<file path="src/rtl/gpia_pkg.sv">
// Shared definitions for the GPIA port family: register addresses, output modes, mode helper.
// Latency: none, declarations and a combinational helper only.
// Backpressure: not applicable.
package gpia_pkg;

  // Register map, selected by adr_i
  localparam logic [2:0] ADR_OUT_WR  = 3'd0;
  localparam logic [2:0] ADR_OUT_SET = 3'd1;
  localparam logic [2:0] ADR_OUT_CLR = 3'd2;
  localparam logic [2:0] ADR_OUT_TGL = 3'd3;
  localparam logic [2:0] ADR_IN      = 3'd4;
  localparam logic [2:0] ADR_IEN     = 3'd5;
  localparam logic [2:0] ADR_PEND    = 3'd6;
  localparam logic [2:0] ADR_POL     = 3'd7;

  // Output access modes; same encoding as the single-bit GPIA cell
  typedef enum logic [1:0] {
    MODE_WR  = 2'd0,
    MODE_SET = 2'd1,
    MODE_CLR = 2'd2,
    MODE_TGL = 2'd3
  } mode_t;

  // Apply an access mode to the current register value q with data/mask d.
  // Works on 32 bits; narrower ports zero-extend in and truncate out.
  function automatic logic [31:0] apply_mode(input mode_t mode,
                                             input logic [31:0] q,
                                             input logic [31:0] d);
    case (mode)
      MODE_WR:  apply_mode = d;
      MODE_SET: apply_mode = q | d;
      MODE_CLR: apply_mode = q & ~d;
      MODE_TGL: apply_mode = q ^ d;
      default:  apply_mode = q;
    endcase
  endfunction

endpackage

</file>
<file path="src/rtl/gpia_sync.sv">
// Pin input synchroniser: SYNC_STAGES flops deep, plus one more flop holding the previous value.
// Latency: sync is SYNC_STAGES cycles behind pin_i, prev one cycle behind sync.
// Backpressure: none, free-running every cycle.
module gpia_sync #(
  parameter int WIDTH       = 16,
  parameter int SYNC_STAGES = 2
) (
  input  logic             clk_i,
  input  logic             res_i,
  input  logic [WIDTH-1:0] pin_i,
  output logic [WIDTH-1:0] sync,
  output logic [WIDTH-1:0] prev
);

  logic [WIDTH-1:0] stage [SYNC_STAGES];

  // Shift the raw pins through the stage chain; the last stage feeds prev
  always_ff @(posedge clk_i or negedge res_i) begin
    if (!res_i) begin
      for (int i = 0; i < SYNC_STAGES; i++) stage[i] <= '0;
      prev <= '0;
    end else begin
      stage[0] <= pin_i;
      for (int i = 1; i < SYNC_STAGES; i++) stage[i] <= stage[i-1];
      prev <= stage[SYNC_STAGES-1];
    end
  end

  assign sync = stage[SYNC_STAGES-1];

endmodule

</file>
<file path="src/rtl/gpia_port.sv">
// WIDTH-bit GPIO port: mode-addressed output register, synchronised inputs with edge pending, level irq.
// Latency: writes commit on the accepting edge, read data/ack one cycle later; pin->PEND SYNC_STAGES+1, pin->irq SYNC_STAGES+2.
// Backpressure: single-cycle ack; a held strobe is accepted at most every second cycle.
module gpia_port
  import gpia_pkg::*;
#(
  parameter int WIDTH       = 16,
  parameter int SYNC_STAGES = 2
) (
  input  logic             clk_i,
  input  logic             res_i,
  input  logic             stb_i,
  input  logic             we_i,
  input  logic [2:0]       adr_i,
  input  logic [WIDTH-1:0] dat_i,
  output logic [WIDTH-1:0] dat_o,
  output logic             ack_o,
  input  logic [WIDTH-1:0] pin_i,
  output logic [WIDTH-1:0] q_o,
  output logic             irq_o
);

  logic [WIDTH-1:0] q;
  logic [WIDTH-1:0] ien;
  logic [WIDTH-1:0] pol;
  logic [WIDTH-1:0] pend;
  logic [WIDTH-1:0] sync;
  logic [WIDTH-1:0] prev;
  logic [WIDTH-1:0] edge_det;
  logic [WIDTH-1:0] clr_mask;
  logic [WIDTH-1:0] rd_mux;
  logic [WIDTH-1:0] rdat;
  logic             ack;
  logic             irq;
  logic             accept;
  logic             wr;

  gpia_sync #(
    .WIDTH       (WIDTH),
    .SYNC_STAGES (SYNC_STAGES)
  ) u_sync (
    .clk_i (clk_i),
    .res_i (res_i),
    .pin_i (pin_i),
    .sync  (sync),
    .prev  (prev)
  );

  // The ack cycle itself never accepts, which spaces back-to-back accesses two cycles apart
  assign accept = stb_i & ~ack;
  assign wr     = accept & we_i;

  // Per-bit edge qualified by polarity; a POL change alone never looks like an edge
  // because only sync vs prev is compared
  always_comb begin
    edge_det = (pol & sync & ~prev) | (~pol & ~sync & prev);
    clr_mask = (wr && adr_i == ADR_PEND) ? dat_i : '0;
  end

  // Read data select; all four output-mode addresses read back q
  always_comb begin
    rd_mux = '0;
    case (adr_i)
      ADR_IN:   rd_mux = sync;
      ADR_IEN:  rd_mux = ien;
      ADR_PEND: rd_mux = pend;
      ADR_POL:  rd_mux = pol;
      default:  rd_mux = q;
    endcase
  end

  // Bus handshake: one-cycle ack, read data held only for the ack cycle
  always_ff @(posedge clk_i or negedge res_i) begin
    if (!res_i) begin
      ack  <= 1'b0;
      rdat <= '0;
    end else begin
      ack  <= accept;
      rdat <= (accept && !we_i) ? rd_mux : '0;
    end
  end

  // Output and configuration registers; writes to IN fall through and are ignored
  always_ff @(posedge clk_i or negedge res_i) begin
    if (!res_i) begin
      q   <= '0;
      ien <= '0;
      pol <= '0;
    end else if (wr) begin
      case (adr_i)
        ADR_OUT_WR, ADR_OUT_SET, ADR_OUT_CLR, ADR_OUT_TGL:
          q <= WIDTH'(apply_mode(mode_t'(adr_i[1:0]), 32'(q), 32'(dat_i)));
        ADR_IEN: ien <= dat_i;
        ADR_POL: pol <= dat_i;
        default: ;
      endcase
    end
  end

  // Pending bits: write-1-to-clear, with a same-cycle edge taking priority over the clear
  always_ff @(posedge clk_i or negedge res_i) begin
    if (!res_i) pend <= '0;
    else        pend <= (pend & ~clr_mask) | edge_det;
  end

  // Registered level interrupt from enabled pending bits
  always_ff @(posedge clk_i or negedge res_i) begin
    if (!res_i) irq <= 1'b0;
    else        irq <= |(pend & ien);
  end

  assign dat_o = rdat;
  assign ack_o = ack;
  assign q_o   = q;
  assign irq_o = irq;

endmodule

</file>
<file path="config.mk">
export PLATFORM = asap7
export DESIGN_NAME = gpia_port
export DESIGN_NICKNAME = d
export VERILOG_FILES = /design/src/rtl/gpia_pkg.sv /design/src/rtl/gpia_sync.sv /design/src/rtl/gpia_port.sv
export SDC_FILE = /design/constraint.sdc
export NUM_CORES = 1
export LEC_CHECK = 0
export ABC_AREA = 1
export ABC_CLOCK_PERIOD_IN_PS = 390
export BUFFER_PORTS_ARGS = -buffer_cell BUFx2_ASAP7_75t_R
export CORE_ASPECT_RATIO = 0.7
export CORE_MARGIN = 1
export CORE_UTILIZATION = 40
export CORNER = TC
export CTS_BUF_LIST = BUFx8_ASAP7_75t_R
export DETAILED_ROUTE_END_ITERATION = 16
export PLACE_DENSITY_LB_ADDON = 0.2
export SLEW_MARGIN = 10
export SYNTH_ARGS = -nofsm -noshare
export SYNTH_HDL_FRONTEND = slang
export SYNTH_HIERARCHICAL = 1
export SYNTH_MINIMUM_KEEP_SIZE = 0
export SYNTH_SLANG_ARGS = --single-unit
</file>
<file path="constraint.sdc">
# times in ps, capacitances in fF
create_clock -name clk_i -period 390 [get_ports clk_i]
set_input_delay 19.5 -clock clk_i [delete_from_list [all_inputs] [get_ports clk_i]]
set_output_delay 19.5 -clock clk_i [all_outputs]
set_load 1 [all_outputs]
</file>
* After elaboration in Yosys (flattened, before gate mapping)
Index checks and enable logic that the tools add are counted.
Storage, ports and cells: latch bits 0, bits in writable memories 0, memories 0, register bits 130, input bits 39, bits in read-only memories 0
Operators by class: $lt $le $gt $ge 0, div/mod/pow operators 0, bitwise gates (word level) 19, $mul 0, shifts and indexed selects 0, add/subtract/negate cells 0, eq/ne operators 10, reductions and logical operators 10, muxes and demuxes 4
Operators by type and width (count):
- $pmux 16 s4 | 2
- $and 16x16->16 | 7
- $not 16->16 | 5
- $or 16x16->16 | 3
- $mux 16 | 2
- $reduce_or 16->1 | 1
- $xor 16x16->16 | 1
- $eq 3x3->1 const B | 4
- $eq 3x2->1 const B | 2
- $reduce_and 2->1 | 3
- $eq 2x2->1 const B | 2
- $reduce_or 4->1 | 1
- $eq 3x1->1 const B | 1
- $logic_not 3->1 | 1
- $and 1x1->1 | 2
- $eq 2x1->1 const B | 1
- $logic_and 1x1->1 | 2
- $logic_not 2->1 | 1
- $logic_not 1->1 | 1
- $not 1->1 | 1

* Longest topological paths before layout
Gate-level depths: netlist (run 1).
depth after elaboration 8, depth in mapped cells 8, gate-level depth less buffers 5

* Cells and area by module
The synthesis (run 1) kept the hierarchy.
By module, submodules not included:
- gpia_port | cells each 569, seq. area each 31.085 µm², area an instance 77.216 µm², times used 1
- gpia_sync | cells each 113, seq. area each 18.196 µm², area an instance 22.905 µm², times used 1

* Least setup slack after synthesis (run 1)
No wires, ideal clock.
path type register -> register, start point reg ack, in the netlist ack_o, end point reg q[0], in the netlist q_o[0], path slack 156.7 ps, period minus slack after synthesis 233.3 ps, arrival 206.5 ps, stages on the path, launching flop included 6, required time 363.2 ps, buffers on the path 1, library setup time 26.8 ps, cells stage by stage DFFASRHQNx1 AND2x2 AND3x1 INVx1 BUFx3 OAI21x1
Between the ends: longest elaborated chain between the ends 4
RTL lines:
- from (decl) | RTL line gpia_port.sv:33 | logic ack;
- from (signal assigned) | RTL line gpia_port.sv:78 | ack <= accept;
- $not 1->1 | RTL line gpia_port.sv:50 | assign accept = stb_i & ~ack;
- $and 1x1->1 | RTL line gpia_port.sv:50
- net accept | RTL line gpia_port.sv:35 | logic accept;
- $and 1x1->1 | RTL line gpia_port.sv:51 | assign wr = accept & we_i;
- $reduce_and 2->1 (no line)
- to (signal assigned) | RTL line gpia_port.sv:92 | q <= WIDTH'(apply_mode(mode_t'(adr_i[1:0]), 32'(q), 32'(dat_i)));
- to (decl) | RTL line gpia_port.sv:23 | logic [WIDTH-1:0] q;
The timed path passes the listed nets, and every way through them passes these cells. A chain may end at the register's enable or synchronous reset.

* Final worst setup path (run 1)
start point reg ack, in the netlist ack_o, end point reg pol[5]
Between the ends: longest elaborated chain between the ends 4
RTL lines:
- $not 1->1 | RTL line gpia_port.sv:50
- $and 1x1->1 | RTL line gpia_port.sv:50
- $and 1x1->1 | RTL line gpia_port.sv:51
- $reduce_and 2->1 (no line)
- to (signal assigned) | RTL line gpia_port.sv:94 | ADR_POL: pol <= dat_i;
- to (decl) | RTL line gpia_port.sv:25 | logic [WIDTH-1:0] pol;
No other way between the ends.

==> results of run 1 <==
==> registers in the layout, summed over array words and instances (netlist names) <==
register,cells
irq_o,1
q_o,16
u_sync/sync,16
ien,16
u_sync/prev,16
pol,16
dat_o,16
pend,16
ack_o,1
u_sync/stage,16
==> cell families (layout without fill, tap and decap cells) <==
group	count (synthesis)	in the layout	share of synthesized area, %
other	2	130	0.0874
and+or+nand+nor	169	169	18.7
AOI/OAI and AO/OA	182	182	19.9
DFF	130	130	49.2
buffers and inverters	199	362	12.0
==> path summary, 6_finish.rpt <==
| path | end | cells after the start | slack (ps) |
|---|---|---|---|
| setup / recovery | pol[5] | 5 | 87 |
| hold / removal | pol[12] | 2 | -12 |
| setup reg to reg | pol[5] | 5 | 87 |
| hold reg to reg | u_sync/sync[12] | 1 | 48 |
| max in group asynchronous | pol[8] | 3 | 251 |
| min in group clk_i | q_o[6] | 4 | 3 |
==> cells in the final DEF (no fill, tap or decap), types with 18 or more instances in the layout <==
master,instances
NOR2x1,53
INVx1,107
NOR3x1,48
NAND2x1,53
BUFx8,18
OAI21x1,32
TIEHIx1,130
DFFASRHQNx1,130
AOI22x1,38
INVx3,53
OA21x2,28
AO21x1,68
BUFx2,160
==> worst max-delay path, delay by kind of cell (launching register included) <==
family	cells	cell delay (ps)
DFF	1	63
AOI/OAI and AO/OA	1	25
buffers and inverters	1	50
and+or+nand+nor	3	124
==> power breakdown <==
| group | switching [mW] | leakage (nW) | internal (mW) | total [mW] |
|---|---|---|---|---|
| clock network | 0.163 | 5.47 | 0.170 | 0.333 |
| registers | 0.0425 | 23.0 | 0.373 | 0.415 |
| logic | 0.142 | 50.1 | 0.111 | 0.253 |
| total | 0.348 | 78.6 | 0.654 | 1.00 |
==> cell type report <==
| type | count | share of cell area (%) |
|---|---|---|
| inverter | 155 | 6.71 |
| multi-input combinational | 351 | 31.7 |
| tie | 130 | 4.66 |
| tap | 96 | 2.30 |
| clock inverter | 14 | 0.885 |
| clock buffer | 18 | 2.58 |
| sequential | 130 | 40.4 |
| timing repair buffer | 175 | 10.7 |
==> per-layer routing <==
metal	up-vias	global-route usage [%]	routed length, microns
M1	2554	-	-
M5	0	2.20	57
M6	0	0	0
M4	55	2.64	158
M7	-	0	0
M3	311	15.3	949
M2	3796	20.2	887
==> through the flow <==
| step | hold WS, ps | total power, mW | instance area [sq um] | setup slack (ps) | utilization, % |
|---|---|---|---|---|---|
| 2_1_floorplan | -1.66 | 0.606 | 106 | 157 | - |
| 3_3_place_gp | 24.9 | 0.660 | 111 | 87.5 | 45.6 |
| 3_5_place_dp | 25.0 | 0.661 | 111 | 81.7 | 45.6 |
| 4_1_cts | 0.762 | 1.01 | 122 | 92.9 | 49.9 |
| 5_1_grt | 0.124 | 1.04 | 122 | 76.3 | 49.9 |
| 6_report | -11.7 | 1.00 | 122 | 86.6 | 49.9 |
==> impl_metrics.json, run 1 <==
{
  "outcome": "finished, violations left",
  "violations": "hold timing",
  "final-instance-count-excl-fill": 1069,
  "cp_max_fo": 32,
  "path_class": "flip-flop to flip-flop",
  "initial_utilization_pct": 41.0,
  "end_kind": "flip-flop",
  "cpMaxStageDelayCell": "AND3x1",
  "synth_top_area_cell": "DFFASRHQNx1",
  "synth_top_area_share_pct": 49.2,
  "yosys_warnings": 33,
  "cts_tree": "built",
  "initialDrtViolationCount": 123,
  "synthDistinctLibCells": 21,
  "grt_max_degree": 70,
  "dr_total_vias": 6716,
  "yosysSeqAreaShare_pct": 49.2,
  "gp_congestion": 0.544,
  "first_pass_iters": 2,
  "setup_viol": 0,
  "clk_latency_ps": 65,
  "coreArea_sq_um": 244,
  "rows": 48,
  "fp.dieW_microns": 20.9,
  "die_h_microns": 15.2,
  "slew_headroom_pct": 21.1,
  "cts_resized": 0,
  "synthCells": 682,
  "cts.hold.buffers_added": 86,
  "vdd_drop_max_uv": 2760,
  "holdWs_ps": -11.7,
  "multi_input_area_sq_um": 38.7,
  "drc": 0,
  "routed_wl_mm": 2.05,
  "maxCapViolCount": 0,
  "nFillCells": 1341,
  "diodes": 0,
  "first_global_vias": 6142,
  "path_cells": "AND3x1 > NAND2x2 > BUFx3 > NAND2x1 > OA21x2",
  "setup.worst_path.start": "ack_o",
  "io_pins": 73,
  "cts_setup_buffers": 0,
  "nNetsFinal": 999,
  "dp_cells": 948,
  "cts.clk_slew.worst_paths_ps": 16,
  "synth_seq_cells": 130,
  "overflow": 0,
  "tns_ps": 0,
  "period_share_pct": 77.8,
  "hold_viol": 5,
  "wl_per_cell_microns": 1.92,
  "finalMaxSlewViolations": 0,
  "postSynthAreaPerCell_sq_um": 0.147,
  "dieArea_sq_um": 319,
  "yosysMostFrequentCell": "DFFASRHQNx1",
  "critical_path_arrival_ps": 349,
  "clock_path_buffers": 2,
  "syn2layout_area_growth_pct": 21.8,
  "p_per_area_nw_per_um2": 8210,
  "hpwl_mm": 1.41,
  "period_needed_ps": 303,
  "seq_area_sq_um": 49.3,
  "cts.sinks": 130,
  "worstMarginPinSlew_ps": 253,
  "leakagePower_nw": 78.6,
  "synth_common_cells": "130 x DFFASRHQNx1, 107 x INVx1, 68 x AO21x1",
  "cp.required_ps": 435,
  "cts_made_buffers": 17,
  "routed_via_density": 6.28,
  "syn_area_sq_um": 100,
  "async_flop_share_pct": 100,
  "crit-reg2reg-launch": "ack_o",
  "rsz0062_at_grt": "no",
  "htreeDepth": 4,
  "hold_path.class": "primary input to async pin",
  "cts_root_buf": "BUFx8",
  "start_kind": "flip-flop",
  "fmax_mhz": 3300,
  "finClkSkew_ps": 6.07,
  "grt_usage_pct": 8.20,
  "ant_nets": 0,
  "port-buffer-count": 72,
  "grt_pass1_wl_mm": 3.19,
  "ys_top_cells_by_area": "DFFASRHQNx1 49%, NOR3x1 7.7%, AO21x1 5.9%",
  "drive_gt1_share_pct": 30.2,
  "slowest_delay_ps": 83,
  "synth_flop_cell": "DFFASRHQNx1"
}
Note: power is estimated with default switching activity, not from simulation.
==> inputs of run 2 (changes only) <==
Settings changed: ABC_AREA 1 to 0, ABC_CLOCK_PERIOD_IN_PS 390 to 250.
Clock period 390 ps to 250 ps, I/O delays scaled along.
==> run 2 against run 1 <==
Net effect: the flow now finishes without violations; routed wire length rose by 13%; critical path type unchanged; design area rose by 3.6%; first-iteration DRC count rose by 71%; power grew 57%; critical path depth down 1; clock skew is 2.0 ps lower; sequential share of layout area fell by 1.4 points; die area grew 2.6%; combinational power is 44% higher; via count grew 10%; worst setup slack got worse by 79 ps; highest routed layer unchanged.
==> impl_metrics.json, run 2 <==
{
  "outcome": "finished, final reports clean",
  "synthCells": 681,
  "cts_resized": 0,
  "grt_pass1_wl_mm": 3.53,
  "routed_wl_mm": 2.31,
  "internal_power_mw": 1.09,
  "critical_path_arrival_ps": 288,
  "path_class": "flip-flop to flip-flop",
  "place_ws_ps": 14.2,
  "grt_use_m3_pct": 16.0,
  "top_usage_layer": "M2",
  "grt_usage_pct": 8.64,
  "dr_total_vias": 7413,
  "pwr-share-clk_pct": 35.2,
  "net-switching-power_mw": 0.485,
  "cts_root_buf": "BUFx8",
  "first_pass_iters": 4,
  "cts_setup_buffers": 0,
  "overflow": 0,
  "synth_flop_cell": "DFFASRHQNx1",
  "grt_max_degree": 52,
  "p_comb_share_pct": 23.2,
  "fmax_mhz": 4120,
  "synth_top_area_cell": "DFFASRHQNx1",
  "seq_power_share_pct": 41.6,
  "yosysMostFrequentCell": "INVx1",
  "power.total_mw": 1.57,
  "hold_path.class": "primary input to async pin",
  "m4_usage_pct": 3.05,
  "hold_viol": 0,
  "final-instance-count-excl-fill": 1077,
  "synthDistinctLibCells": 32,
  "syn2layout_area_growth_pct": 22.5,
  "slew_headroom_pct": 59.7,
  "period_share_pct": 97.0,
  "postSynthAreaPerCell_sq_um": 0.151,
  "switching_share_pct": 30.8,
  "setup_viol": 0,
  "start_kind": "flip-flop",
  "finalMaxSlewViolations": 0,
  "cts_tree": "built",
  "yosysSeqAreaShare_pct": 47.8,
  "cts.hold.buffers_added": 102,
  "synth_seq_cells": 130,
  "yosys_warnings": 33,
  "dp_cells": 940,
  "syn_area_sq_um": 103,
  "tns_ps": 0,
  "final_cell_mix": "176 x BUFx2, 134 x INVx1, 130 x DFFASRHQNx1, 130 x TIEHIx1, 53 x INVx3",
  "leakagePower_nw": 85.9,
  "p_per_area_nw_per_um2": 12400,
  "wl_per_cell_microns": 2.14,
  "synth_top_area_share_pct": 47.8,
  "multi_input_area_sq_um": 39.3,
  "rsz0062_at_grt": "no",
  "dieArea_sq_um": 327,
  "first_global_vias": 6495,
  "diodes": 0,
  "seq_area_sq_um": 49.3,
  "initialDrtViolationCount": 210,
  "drc": 0,
  "worstMarginPinSlew_ps": 129,
  "cp.required_ps": 295,
  "gp_congestion": 0.559,
  "drive_gt1_share_pct": 46.8,
  "htreeDepth": 4,
  "vdd_drop_max_uv": 3970,
  "synth_common_cells": "133 x INVx1, 130 x DFFASRHQNx1, 49 x INVx3",
  "initial_utilization_pct": 40.8,
  "finClkSkew_ps": 4.06,
  "nFillCells": 1335,
  "io_pins": 73,
  "clk_latency_ps": 64,
  "hpwl_mm": 1.50,
  "rows": 49,
  "end_kind": "flip-flop",
  "cts.clk_slew.worst_paths_ps": 15,
  "maxCapViolCount": 0,
  "fp.dieW_microns": 21.2,
  "clock_path_buffers": 2,
  "period_needed_ps": 243,
  "postLayoutCoreUtil_pct": 49.9,
  "ys_top_cells_by_area": "DFFASRHQNx1 48%, AO211x2 7.2%, INVx1 5.6%",
  "die_h_microns": 15.4,
  "port-buffer-count": 72,
  "routed_via_density": 6.88,
  "coreArea_sq_um": 253,
  "cts.sinks": 130,
  "layout_commonest_cell": "BUFx2",
  "cp_max_fo": 14,
  "ant_nets": 0,
  "gr-usage-m2_pct": 21.2,
  "async_flop_share_pct": 100,
  "cts_made_buffers": 17,
  "setup_ws_ps": 7.41,
  "nNetsFinal": 1005
}
-- run 2: changes by cell type after synthesis, sizes merged, moves of 38 or more --
cell   before  now
NAND2      58   18
OA211       0   48
AND3        4   48
AOI22      38    0
NOR3       48    0
NOR2       56    1
-- run 2: area by class of cell --
type / instances / share of cell area [%]
tie cells: 130 / 4.50
flip-flops and latches: 130 / 39.0
well taps: 98 / 2.26
clock buffers: 22 / 3.05
inverters: 182 / 7.45
repair buffers: 197 / 12.1
clock inverters: 10 / 0.554
multi-input cells: 308 / 31.1
-- run 2: kinds of logic after synthesis --
| logic type | count (synthesis) | synth area share, % |
|---|---|---|
| DFF | 130 | 47.8 |
| AOI/OAI and AO/OA | 186 | 26.8 |
| other | 2 | 0.0849 |
| and+or+nand+nor | 122 | 11.2 |
| buffers and inverters | 241 | 14.0 |
-- run 2: power groups by stage --
stage / clock [mW] / combinational [mW] / sequential, mW
after floorplan: 0 / 0.266 / 0.655
after global placement: 0 / 0.334 / 0.666
after detailed placement: 0 / 0.336 / 0.665
after CTS: 0.559 / 0.364 / 0.654
after global routing: 0.578 / 0.384 / 0.658
final: 0.553 / 0.364 / 0.654
-- run 2: critical path, stage by stage (launching register included) --
cell and delay, ps:
DFFASRHQNx1 75, AND5x2 65, BUFx6f 35, AND3x1 28, AO21x2 17
-- run 2: final timing paths --
| path | startpoint | endpoint | slack (ps) | cells past startpoint |
|---|---|---|---|---|
| worst min-delay path | res_i | q_o[8] | 2 | 4 |
| worst max register to register | ack_o | pol[4] | 7 | 4 |
| min in group clk_i | dat_i[7] | q_o[7] | 3 | 3 |
| worst max-delay path | ack_o | pol[4] | 7 | 4 |
| worst min register to register | u_sync/stage[19] | u_sync/sync[3] | 49 | 1 |
| max in group asynchronous | res_i | pol[2] | 201 | 4 |
-- run 2: layer usage --
| metal | vias up | wire length (microns) |
|---|---|---|
| M7 | - | 0 |
| M6 | 0 | 0 |
| M5 | 0 | 57 |
| M4 | 57 | 225 |
| M3 | 454 | 1080 |
| M2 | 4177 | 950 |
| M1 | 2725 | - |
-- run 2: per-stage QoR --
stage	instance area (sq um)	hold WS [ps]
5_1_grt	126	0.421
3_3_place_gp	114	17.9
2_1_floorplan	109	-8.66
3_5_place_dp	114	18.0
6_report	126	2.06
4_1_cts	126	0.0934
